## src/rtl/calc_pkg.sv

```systemverilog
// Shared types and constants for the calculator sequencer.
package calc_pkg;
    localparam int CALC_WIDTH = 14;

    typedef enum logic [2:0] {ENTER_A, ENTER_B, COMPUTE, SHOW, ERROR} calc_state_t;
    typedef enum logic {OP_ADD, OP_SUB} calc_op_t;
endpackage

```

## src/rtl/calc_controller_if.sv

```systemverilog
// Launch/complete link between the sequencer and the arithmetic unit.
// Handshake: master pulses alu_start for one cycle with alu_op stable; the slave later
// pulses alu_done for one cycle with alu_result/alu_overflow valid in that same cycle.
interface calc_controller_if import calc_pkg::*; #(
    parameter int WIDTH = CALC_WIDTH
) ();
    logic             alu_start;
    logic             alu_op;
    logic             alu_done;
    logic [WIDTH-1:0] alu_result;
    logic             alu_overflow;

    modport master (output alu_start, output alu_op,
                    input  alu_done, input alu_result, input alu_overflow);
    modport slave  (input  alu_start, input alu_op,
                    output alu_done, output alu_result, output alu_overflow);
endinterface

```

## src/rtl/calc_controller_op_timer.sv

```systemverilog
// Saturating COMPUTE-cycle counter; expired is high once the count reaches OP_TIMEOUT-1.
module op_timer #(
    parameter  int OP_TIMEOUT = 64,
    localparam int TW         = $clog2(OP_TIMEOUT)
) (
    input  logic clk,
    input  logic reset,
    input  logic i_clear,
    input  logic i_enable,
    output logic o_expired
);
    localparam logic [TW-1:0] LAST = TW'(OP_TIMEOUT - 1);

    logic [TW-1:0] r_count;

    // Holds at LAST instead of wrapping so a missed clear cannot re-arm the timeout.
    always_ff @(posedge clk) begin
        if (reset || i_clear) begin
            r_count <= '0;
        end else if (i_enable && (r_count != LAST)) begin
            r_count <= r_count + 1'b1;
        end
    end

    assign o_expired = (r_count == LAST);
endmodule

```

## src/rtl/calc_controller.sv

```systemverilog
// Calculator sequencer: operand entry A -> B, ALU launch/complete, result range check,
// display source selection and operand-clear strobe.
module calc_controller import calc_pkg::*; #(
    parameter int WIDTH      = CALC_WIDTH,
    parameter int MAX_VALUE  = 9999,
    parameter int OP_TIMEOUT = 64
) (
    input  logic              clk,
    input  logic              reset,
    input  logic              btn_ent,
    input  logic              btn_clr,
    input  logic              arith_sel,
    input  logic [WIDTH-1:0]  number_1,
    input  logic [WIDTH-1:0]  number_2,
    calc_controller_if.master alu,
    output logic              write_en,
    output logic              write_sel,
    output logic              operand_clr,
    output logic [WIDTH-1:0]  display_number,
    output logic              display_blank,
    output logic              error,
    output calc_state_t       dbg_state
);
    localparam logic [WIDTH-1:0] MAX_RESULT = WIDTH'(MAX_VALUE);

    calc_state_t      r_state;
    calc_state_t      w_next;
    calc_op_t         r_alu_op;
    logic [WIDTH-1:0] r_result_q;
    logic             r_alu_start;
    logic             r_operand_clr;
    logic             r_write_en;
    logic             r_write_sel;
    logic             r_display_blank;
    logic             r_error;
    logic             w_timer_expired;
    logic             w_result_bad;
    logic             w_launch;

    op_timer #(.OP_TIMEOUT(OP_TIMEOUT)) u_op_timer (
        .clk       (clk),
        .reset     (reset),
        .i_clear   ((r_state != COMPUTE) || btn_clr),
        .i_enable  (r_state == COMPUTE),
        .o_expired (w_timer_expired)
    );

    assign w_result_bad = alu.alu_overflow || (alu.alu_result > MAX_RESULT);
    assign w_launch     = (r_state == ENTER_B) && btn_ent && !btn_clr;

    always_comb begin
        w_next = r_state;
        if (btn_clr) begin
            w_next = ENTER_A;
        end else begin
            case (r_state)
                ENTER_A: if (btn_ent) w_next = ENTER_B;
                ENTER_B: if (btn_ent) w_next = COMPUTE;
                // A done arriving on the timeout cycle still counts as normal completion.
                COMPUTE: begin
                    if (alu.alu_done)         w_next = w_result_bad ? ERROR : SHOW;
                    else if (w_timer_expired) w_next = ERROR;
                end
                SHOW:    if (btn_ent) w_next = ENTER_A;
                ERROR:   if (btn_ent) w_next = ENTER_A;
                default: w_next = ENTER_A;
            endcase
        end
    end

    // Outputs are decoded from the next state so they line up with the state register.
    always_ff @(posedge clk) begin
        if (reset) begin
            r_state         <= ENTER_A;
            r_result_q      <= '0;
            r_alu_op        <= OP_ADD;
            r_alu_start     <= 1'b0;
            r_operand_clr   <= 1'b0;
            r_write_en      <= 1'b1;
            r_write_sel     <= 1'b0;
            r_display_blank <= 1'b0;
            r_error         <= 1'b0;
        end else begin
            r_state         <= w_next;
            r_write_en      <= (w_next == ENTER_A) || (w_next == ENTER_B);
            r_write_sel     <= (w_next == ENTER_B);
            r_display_blank <= (w_next == ERROR);
            r_error         <= (w_next == ERROR);
            r_alu_start     <= w_launch;
            r_operand_clr   <= btn_clr || ((r_state == ERROR) && btn_ent);
            if (w_launch) begin
                r_alu_op <= calc_op_t'(arith_sel);
            end
            if (btn_clr) begin
                r_result_q <= '0;
            end else if ((r_state == COMPUTE) && alu.alu_done) begin
                r_result_q <= alu.alu_result;
            end
        end
    end

    always_comb begin
        case (r_state)
            ENTER_A:          display_number = number_1;
            ENTER_B, COMPUTE: display_number = number_2;
            default:          display_number = r_result_q;
        endcase
    end

    assign alu.alu_start = r_alu_start;
    assign alu.alu_op    = r_alu_op;
    assign write_en      = r_write_en;
    assign write_sel     = r_write_sel;
    assign operand_clr   = r_operand_clr;
    assign display_blank = r_display_blank;
    assign error         = r_error;
    assign dbg_state     = r_state;
endmodule

```

## src/flat_wrapper.sv

```systemverilog
// flat-port wrapper written by rule: the top's interface ports become plain ports
module calc_controller_flat import calc_pkg::*;
#(
    parameter int WIDTH      = CALC_WIDTH,
    parameter int MAX_VALUE  = 9999,
    parameter int OP_TIMEOUT = 64
)
  (clk, reset, btn_ent, btn_clr, arith_sel, number_1, number_2, write_en, write_sel, operand_clr, display_number, display_blank, error, dbg_state, alu_alu_start, alu_alu_op, alu_alu_done, alu_alu_result, alu_alu_overflow);
  calc_controller_if #(.WIDTH(WIDTH)) alu_i ();
  input  logic clk;
  input  logic reset;
  input  logic btn_ent;
  input  logic btn_clr;
  input  logic arith_sel;
  input  logic [WIDTH-1:0] number_1;
  input  logic [WIDTH-1:0] number_2;
  output logic write_en;
  output logic write_sel;
  output logic operand_clr;
  output logic [WIDTH-1:0] display_number;
  output logic display_blank;
  output logic error;
  output calc_state_t dbg_state;
  output wire logic [$bits(alu_i.alu_start)-1:0] alu_alu_start;
  output wire logic [$bits(alu_i.alu_op)-1:0] alu_alu_op;
  input wire logic [$bits(alu_i.alu_done)-1:0] alu_alu_done;
  input wire logic [$bits(alu_i.alu_result)-1:0] alu_alu_result;
  input wire logic [$bits(alu_i.alu_overflow)-1:0] alu_alu_overflow;
  assign alu_alu_start = alu_i.alu_start;
  assign alu_alu_op = alu_i.alu_op;
  assign alu_i.alu_done = alu_alu_done;
  assign alu_i.alu_result = alu_alu_result;
  assign alu_i.alu_overflow = alu_alu_overflow;
  calc_controller #(.WIDTH(WIDTH), .MAX_VALUE(MAX_VALUE), .OP_TIMEOUT(OP_TIMEOUT)) u_core (.clk(clk), .reset(reset), .btn_ent(btn_ent), .btn_clr(btn_clr), .arith_sel(arith_sel), .number_1(number_1), .number_2(number_2), .alu(alu_i), .write_en(write_en), .write_sel(write_sel), .operand_clr(operand_clr), .display_number(display_number), .display_blank(display_blank), .error(error), .dbg_state(dbg_state));
endmodule
```

## config.mk

```make
export PLATFORM = ihp-sg13g2
export DESIGN_NAME = calc_controller_flat
export DESIGN_NICKNAME = d
export VERILOG_FILES = /design/src/rtl/calc_pkg.sv /design/src/rtl/calc_controller_if.sv /design/src/rtl/calc_controller_op_timer.sv /design/src/rtl/calc_controller.sv /design/src/flat_wrapper.sv
export SDC_FILE = /design/constraint.sdc
export NUM_CORES = 1
export LEC_CHECK = 0
export BUFFER_PORTS_ARGS = -buffer_cell sg13g2_buf_4
export CAP_MARGIN = 10
export CORE_MARGIN = 20
export CORE_UTILIZATION = 53
export CTS_BUF_LIST = sg13g2_buf_2 sg13g2_buf_4 sg13g2_buf_8
export CTS_CLUSTER_DIAMETER = 50
export DETAILED_ROUTE_END_ITERATION = 8
export PLACE_DENSITY = 0.83
export SLEW_MARGIN = 20
export SYNTH_ARGS = -nofsm -noshare
export SYNTH_HDL_FRONTEND = slang
export SYNTH_HIERARCHICAL = 1
export SYNTH_SLANG_ARGS = --single-unit
```

## constraint.sdc

```tcl
create_clock -name clk -period 1.4 [get_ports clk]
set_input_delay 0.14 -clock clk [delete_from_list [all_inputs] [get_ports clk]]
set_output_delay 0.14 -clock clk [all_outputs]
set_load 0.03 [all_outputs]
```

==> results of run 1 <==
[cells by family (layout without fill, tap and decap cells)]
logic type / Yosys count / count (layout) / share of synthesized area (%)
flops: 28 / 28 / 39.9
xor+xnor: 1 / 1 / 0.422
other cells: 2 / 28 / 0.422
compound gates: 61 / 61 / 18.7
simple gates: 101 / 101 / 27.4
mux: 15 / 15 / 7.92
buf+inv: 21 / 102 / 5.28
[routing by layer]
| metal | vias up | part of all wire [%] |
|---|---|---|
| Metal1 | 1001 | - |
| Metal2 | 824 | 53 |
| Metal4 | 0 | 1.4 |
| Metal3 | 31 | 45 |
| Metal5 | - | 0 |
[critical path: stages, from the launching register on]
cell      delay (ns)
dfrbpq_2        0.23
buf_4           0.13
buf_4           0.13
mux2_1          0.17
a22oi_1         0.10
o21ai_1         0.09
buf_4           0.11
[repair_timing]
action	CTS	global route
setup buffers	0	0
setup endpoints to repair	8	11
cloned	0	0
gates resized for setup	2	7
[placed cells by master, fill, tap and decap left out, drive strengths merged]
master  netlist  final
buf          16     97
nor4          3      3
nor2          8      8
nand4         1      1
xnor2         1      1
or2           3      3
nor3          4      4
nand3b        1      1
and4          3      3
mux2         15     15
a21o          1      1
tiehi         2     28
a21oi        23     23
inv           5      5
a221oi        1      1
nand3         4      4
nor2b         4      4
nand2b       20     20
and2         16     16
or4           1      1
o21ai        22     22
dfrbpq       28     28
a22oi        14     14
nand2        33     33
[sequential cells by signal, indices dropped and copies added (netlist names)]
signal	flops
u_core/alu.alu_op	1
u_core/alu.alu_start	1
u_core/dbg_state	2
u_core/error	1
u_core/operand_clr	1
u_core/r_result_q	14
u_core/u_op_timer/r_count	6
u_core/write_en	1
u_core/write_sel	1
[path summary, 6_finish.rpt]
path                            cells past startpoint  slack [ns]                            to            startpoint
worst max-delay path                                6        0.10            display_number[10]   u_core/dbg_state[1]
worst min-delay path                                2         0.1             u_core/alu.alu_op                 reset
worst max register to register                      6        0.21  u_core/u_op_timer/r_count[5]          u_core/error
worst min register to register                      2        0.32          u_core/r_result_q[9]  u_core/r_result_q[9]
[area by class of cell]
type | instances | area (um2) | share of cell area (%)
tie | 28 | 203 | 4.27
sequential | 28 | 1380 | 28.9
multi-input combinational | 178 | 1870 | 39.2
clock buffer | 5 | 72.6 | 1.52
timing repair buffer | 92 | 1210 | 25.5
inverter | 5 | 29.0 | 0.610
[per-stage QoR]
step / util [%] / setup WS, ns / power, W / instances / area, um2
after floorplan: - / 0.207 / 0.00122 / 255 / 3630
after global placement: 77.0 / 0.191 / 0.00137 / 331 / 4670
after detailed placement: 77.0 / 0.149 / 0.00137 / 331 / 4670
after CTS: 78.3 / 0.00355 / 0.00166 / 336 / 4740
after global routing: 78.6 / 0.0183 / 0.00171 / 336 / 4760
final: 78.6 / 0.102 / 0.00165 / 336 / 4760
[power breakdown]
part	internal [W]	total, W	switching (W)
combinational	0.000145	0.000272	0.000127
sequential	0.00108	0.00108	0.00000328
clock	0.000132	0.000293	0.000161
total	0.00136	0.00165	0.000291
==> results.yml, run 1 <==
clock_network:
  clk_latency_ns: 0.19
  clk_pin_slew_ns: 0.05
  clkSinkCount: 28
  cts_tree: "built"
  cts_root_buf: "buf_4"
  numCtsBuffers: 5
  clk_path_buf_depth: 2
  holdBufCountCts: 0
  cts.htree.levels: 2
synth:
  synth_top_cell_area_share_pct: 39.9
  synth_ff_type: "dfrbpq_1"
  avgSynthCellArea_um2: 15.0
  synthTopCellsByArea: "dfrbpq_1 40%, mux2_1 7.9%, o21ai_1 5.8%"
  post_synth_num_cell_types: 32
  synthTopCellsByCount: "28 x dfrbpq_1, 22 x nand2_1, 22 x o21ai_1, 19 x nand2b_1, 16 x and2_1"
  synth-seq-area-share_pct: 39.9
  synth-seq-cells: 28
  yosys_warnings: 5
  synthCells: 229
  synth_largest_area_cell: "dfrbpq_1"
  post-synth-top-count-cell: "dfrbpq_1"
  syn_area_um2: 3440
sta:
  fin_skew_ns: 0.00283
  rsz0062_at_grt: "false"
  relSlewSlack_pct: 89.4
  finalHoldViolCount: 0
  finalMaxSlewViolations: 0
  setup_viol: 0
  drv_fanout: 0
  min_period_ns: 1.30
  worstMarginPinSlew_ns: 0.267
  fin_crit_sh_pct: 92.7
  holdWs_ns: 0.0998
  fmax_mhz: 771
  fin_tns_setup_ns: 0
worst_hold_path:
  hold_class: "in2reg"
cells_and_area:
  drive_gt1_share_pct: 33.3
  antenna_cells: 0
  nets: 387
  nFillCells: 296
  area_growth_pct: 38.6
global_route:
  use_metal4_pct: 0
  busiest_layer: "Metal2"
  grt_max_degree: 9
  antenna_found_initial: 0
  use_metal2_pct: 19.6
  grt.overflow.total: 0
  metal3_usage_pct: 12.1
  grt_first_pass_wirelength_um: 12300
  grt_pass1_vias: 1882
  grt_usage_pct: 7.70
worst_setup_path:
  cp-end-kind: "output pin"
  path_max_fanout: 8
  cp_data_required_time_ns: 1.26
  arrival_ns: 1.16
  crit_type: "reg2out"
  crit_path_start_kind: "flip-flop"
placement:
  io_buffers: 72
  dp_hpwl_um: 6680
  globalplace.congestion: 0.491
floorplanning:
  rows: 20
  dieHeight_um: 121
  taps: 0
  dieArea_um2: 14500
  fp.dieW_um: 121
  fp.coreArea_um2: 6060
  start_util_pct: 56.7
  io_pins: 73
route:
  metal4_wirelength_um: 116
  drt_first_iter_violations: 61
  first_pass_iters: 4
  drc_errors: 0
  ant_nets: 0
  wl_per_cell_um: 23.8
  dr_wl_metal3_um: 3640
  routed_wl_um: 8000
  via_per_inst: 5.52
  wl_metal2_um: 4250
  num_vias: 1856
status:
  status: "complete, no violations"
power_and_ir_drop:
  power.leakage_nw: 110
  power_density_nw_per_um2: 346
  ir_worst_vdd_mv: 3.89
flow_run:
  maxCapViolCount: 0
(Power assumes the default switching activity.)
==> inputs of run 2 (changes only) <==
--- a/config.mk
+++ b/config.mk
@@ -7,6 +7,7 @@
 export LEC_CHECK = 0
 export BUFFER_PORTS_ARGS = -buffer_cell sg13g2_buf_4
 export CAP_MARGIN = 10
+export CORE_ASPECT_RATIO = 0.9
 export CORE_MARGIN = 20
 export CORE_UTILIZATION = 53
 export CTS_BUF_LIST = sg13g2_buf_2 sg13g2_buf_4 sg13g2_buf_8
==> results.yml, run 2 (same netlist as run 1, synthesis figures left out) <==
power_and_ir_drop:
  power_density_nw_per_um2: 348
  power_frac_seq_pct: 65.5
  p_int_w: 0.00136
  swShare_pct: 18.0
  switchingPower_w: 0.000298
  ir_worst_vdd_mv: 7.76
  clkPwrFrac_pct: 18.1
  power_w: 0.00166
  power_frac_comb_pct: 16.4
  power.leakage_nw: 117
route:
  drt_first_iter_violations: 79
  routed_wl_um: 8100
  ant_nets: 0
  num_vias: 1886
  wl_per_cell_um: 24.0
  first_pass_iters: 4
  drc_errors: 0
  via_per_inst: 5.60
worst_hold_path:
  hold_start: "reset"
  hold_class: "in2reg"
floorplanning:
  start_util_pct: 56.6
  fp.dieW_um: 125
  taps: 0
  io_pins: 73
  fp.coreArea_um2: 6070
  dieArea_um2: 14500
  dieHeight_um: 116
  rows: 19
worst_setup_path:
  path_max_fanout: 7
  worstReg2RegEnd: "u_core/u_op_timer/r_count[1]"
  cp_data_required_time_ns: 1.26
  crit_path_start_kind: "flip-flop"
  r2r_cells: 6
  crit_start: "u_core/dbg_state[1]"
  crit_type: "reg2out"
  worstReg2RegStart: "u_core/error"
  cp-end-kind: "output pin"
  arrival_ns: 1.15
  r2r_slack_ns: 0.19
  crit_end: "display_number[0]"
cells_and_area:
  drive_gt1_share_pct: 32.9
  area_growth_pct: 38.4
  largest_register_ffs: 14
  largest-register: "u_core/r_result_q"
  layout_commonest_cell: "buf_4"
  final_cell_mix: "77 x buf_4, 28 x tiehi, 26 x dfrbpq_1, 22 x nand2_1, 22 x o21ai_1"
  nFillCells: 266
  final_core_util_pct: 78.4
  nets: 388
  antenna_cells: 0
sta:
  drv_fanout: 0
  relSlewSlack_pct: 90.5
  fin_tns_setup_ns: 0
  fmax_mhz: 774
  finalMaxSlewViolations: 0
  worstMarginPinSlew_ns: 0.237
  fin_ws_ns: 0.108
  min_period_ns: 1.29
  fin_crit_sh_pct: 92.3
  setup_viol: 0
  rsz0062_at_grt: "false"
  finalHoldViolCount: 0
  fin_skew_ns: 0.00455
clock_network:
  clkSinkCount: 28
  clk_latency_ns: 0.20
  cts_root_buf: "buf_4"
  holdBufCountCts: 0
  numCtsBuffers: 5
  cts_tree: "built"
  cts_setup_buffers: 0
  cts.htree.levels: 2
  clk_path_buf_depth: 2
  clk_pin_slew_ns: 0.05
global_route:
  grt_first_pass_wirelength_um: 12600
  antenna_found_initial: 0
  grt_usage_pct: 7.67
  grt_max_degree: 9
  grt_pass1_vias: 1983
  grt.overflow.total: 0
placement:
  io_buffers: 72
  dp_hpwl_um: 6810
  place_ws_ns: 0.203
  globalplace.congestion: 0.561
status:
  status: "complete, no violations"
flow_run:
  maxCapViolCount: 0
==> run 2: cell types whose count changed in the layout (fill, tap and decap cells not counted), sizes merged <==
cell  before  now
buf       97   98
==> run 2: final cells by class <==
| type | count | area [um2] | area share [%] |
|---|---|---|---|
| clock buffer | 5 | 72.6 | 1.53 |
| tie | 28 | 203 | 4.27 |
| multi-input combinational | 178 | 1870 | 39.3 |
| timing repair buffer | 93 | 1210 | 25.4 |
| sequential | 28 | 1380 | 28.9 |
| inverter | 5 | 27.2 | 0.572 |
==> run 2: worst min path at each step <==
stage,end,cells past startpoint
global placement,u_core/r_result_q[9],2
global route,u_core/r_result_q[3],3
finish,u_core/alu.alu_op,2
CTS,u_core/alu.alu_op,2
floorplan,u_core/alu.alu_op,1
detailed placement,u_core/r_result_q[9],2
==> run 2: power groups by stage <==
stage	clock network [W]	registers, W	logic (W)
floorplan	0	0.00110	0.000117
finish	0.000300	0.00108	0.000272
global route	0.000335	0.00108	0.000290
detailed placement	0	0.00110	0.000269
CTS	0.000309	0.00108	0.000270
global placement	0	0.00110	0.000266
==> run 2: per-stage QoR <==
| stage | cell area (um2) | instances | hold WS (ns) |
|---|---|---|---|
| 2_1_floorplan | 3630 | 255 | 0.193 |
| 3_3_place_gp | 4670 | 332 | 0.296 |
| 3_5_place_dp | 4670 | 332 | 0.299 |
| 4_1_cts | 4750 | 337 | 0.0875 |
| 5_1_grt | 4760 | 337 | 0.0816 |
| 6_report | 4760 | 337 | 0.0960 |
==> run 2: routing by layer <==
layer	track usage [%]	wire, um
Metal5	0	10
Metal4	0	71
Metal3	12.6	3790
Metal2	18.8	4230
==> run 2: worst max-delay path: stages, from the launching register on <==
cell and delay (ns):
dfrbpq_2 0.23, buf_2 0.12, buf_2 0.14, mux2_1 0.18, a22oi_1 0.10, o21ai_1 0.08, buf_4 0.11
==> run 2: repair_timing <==
item | 4_1_cts | 5_1_grt
hold endpoints to repair | 0 | 0
resized for setup | 2 | 6
endpoints found under the setup margin | 8 | 14
==> inputs of run 3 (changes only) <==
--- a/config.mk
+++ b/config.mk
@@ -5,11 +5,12 @@
 export SDC_FILE = /design/constraint.sdc
 export NUM_CORES = 1
 export LEC_CHECK = 0
+export ABC_AREA = 1
 export BUFFER_PORTS_ARGS = -buffer_cell sg13g2_buf_4
 export CAP_MARGIN = 10
 export CORE_ASPECT_RATIO = 0.9
 export CORE_MARGIN = 20
-export CORE_UTILIZATION = 53
+export CORE_UTILIZATION = 51
 export CTS_BUF_LIST = sg13g2_buf_2 sg13g2_buf_4 sg13g2_buf_8
 export CTS_CLUSTER_DIAMETER = 50
 export DETAILED_ROUTE_END_ITERATION = 8
==> results.yml, run 3 <==
sta:
  worstMarginPinSlew_ns: 0.209
  fmax_mhz: 772
  fin_crit_sh_pct: 92.5
  finalHoldViolCount: 0
  setup_viol: 0
  fin_skew_ns: 0.00539
  relSlewSlack_pct: 91.6
  drv_fanout: 0
  fin_tns_setup_ns: 0
  holdWs_ns: 0.0837
  min_period_ns: 1.30
  finalMaxSlewViolations: 0
worst_setup_path:
  crit_buf_inv: 4
  crit_type: "reg2out"
  cp-end-kind: "output pin"
  slowest_delay_ns: 0.23
  arrival_ns: 1.16
  critPathTopFamily: "buffers and inverters"
  cp_data_required_time_ns: 1.26
  cp_cell_sequence: "inv_1, nand2_2, inv_2, buf_1, a22oi_1, o21ai_1, buf_4"
  slowest_stage: "dfrbpq_1"
  path_max_fanout: 5
  crit_path_start_kind: "flip-flop"
floorplanning:
  fp.dieW_um: 120
  rows: 18
  io_pins: 73
  dieHeight_um: 112
  dieArea_um2: 13500
  taps: 0
  start_util_pct: 54.4
  fp.coreArea_um2: 5450
global_route:
  grt.overflow.total: 0
  antenna_found_initial: 0
  grt_pass1_vias: 1664
  grt_usage_pct: 7.01
  grt_max_degree: 9
  grt_first_pass_wirelength_um: 10500
synth:
  avgSynthCellArea_um2: 14.6
  synth_largest_area_cell: "dfrbpq_1"
  synthCells: 203
  synth_compound_area_share_pct: 22.1
  synth-seq-cells: 28
  synth_top_cell_area_share_pct: 46.2
  post_synth_num_cell_types: 25
  synthSimpleGateAreaFrac_pct: 16.9
  post-synth-top-count-cell: "o21ai_1"
  yosys_warnings: 5
  muxShareOfSynthArea_pct: 0
  synthTopCellsByArea: "dfrbpq_1 46%, o21ai_1 9.2%, a21oi_1 7.6%"
  synth_ff_type: "dfrbpq_1"
  syn_area_um2: 2970
  synth-xor-area-share_pct: 1.47
  synth-seq-area-share_pct: 46.2
  synth_comb_area_leader: "compound AO/OA/AOI/OAI gates"
  synthTopCellsByCount: "30 x o21ai_1, 29 x inv_1, 28 x dfrbpq_1, 25 x a21oi_1, 23 x nand2_1"
cells_and_area:
  largest-register: "u_core/r_result_q"
  area_growth_pct: 42.0
  fin_area_um2: 4210
  layout_commonest_cell: "buf_4"
  antenna_cells: 0
  fin_cells: 313
  drive_gt1_share_pct: 29.4
  nets: 364
  largest_register_ffs: 14
  final_cell_mix: "77 x buf_4, 30 x o21ai_1, 28 x inv_1, 28 x tiehi, 27 x dfrbpq_1"
route:
  routed_wl_um: 6670
  first_pass_iters: 4
  via_per_inst: 5.04
  drt_first_iter_violations: 59
  num_vias: 1578
  ant_nets: 0
  drc_errors: 0
  wl_per_cell_um: 21.3
status:
  status: "complete, no violations"
placement:
  globalplace.congestion: 0.461
  place_area_um2: 4120
  place_inst: 307
  io_buffers: 72
  dp_hpwl_um: 5870
clock_network:
  clk_pin_slew_ns: 0.05
  clkSinkCount: 28
  cts_tree: "built"
  numCtsBuffers: 5
  cts.htree.levels: 2
  clk_path_buf_depth: 2
  cts_root_buf: "buf_4"
  clk_latency_ns: 0.19
worst_hold_path:
  hold_class: "in2reg"
flow_run:
  maxCapViolCount: 0
power_and_ir_drop:
  power.leakage_nw: 107
  ir_worst_vdd_mv: 2.63
  power_density_nw_per_um2: 386
## run 3: cell count changes after synthesis, sizes merged, moves of 4 or more
cell / change
buf: -5
inv: +26
mux2: -15
o21ai: +8
nand2: -7
nand2b: -20
nand3: +8
nor2: +4
and2: -16
## run 3: worst paths after layout
path,from,depth (start not counted),slack (ns),endpoint
setup / recovery,u_core/dbg_state[0],7,0.10,display_number[11]
hold / removal,reset,2,0.08,u_core/operand_clr
setup reg to reg,u_core/dbg_state[1],8,0.24,u_core/u_op_timer/r_count[1]
hold reg to reg,u_core/r_result_q[1],2,0.29,u_core/r_result_q[1]
## run 3: area by class of cell
class,count,area [um2]
Fill cell,244,1240
Timing Repair Buffer,90,1180
Tie cell,28,203
Sequential cell,28,1370
Multi-Input combinational cell,131,1210
Inverter,31,178
Clock buffer,5,72.6
## run 3: cell families (layout without fill, tap and decap cells)
logic type	after synthesis	after routing
flops	28	28
compound gates	69	69
xor+xnor	3	3
buf+inv	42	126
other cells	2	28
simple gates	59	59
## run 3: layer usage
metal	routed length, um	GRT usage (%)	vias up
Metal2	4000	19.3	670
Metal5	0	0	-
Metal4	93	0	0
Metal3	2570	9.90	16
Metal1	-	-	892
## run 3: timing repair
action,CTS,global route
hold buffers,0,0
setup buffers,0,1
setup endpoints to repair,0,14
gates resized for setup,0,4
## run 3: where the power goes
group          internal [W]  switching (W)
combinational      0.000129       0.000127
sequential          0.00108     0.00000269
clock              0.000132       0.000154
## run 3: per-stage QoR
step / setup slack (ns) / total power (W) / util (%)
finish: 0.105 / 0.00163 / 77.3
global route: -0.00597 / 0.00168 / 77.3
CTS: 0.00291 / 0.00163 / 76.9
detailed placement: 0.231 / 0.00135 / 75.6
global placement: 0.279 / 0.00135 / 75.6
floorplan: 0.208 / 0.00122 / -
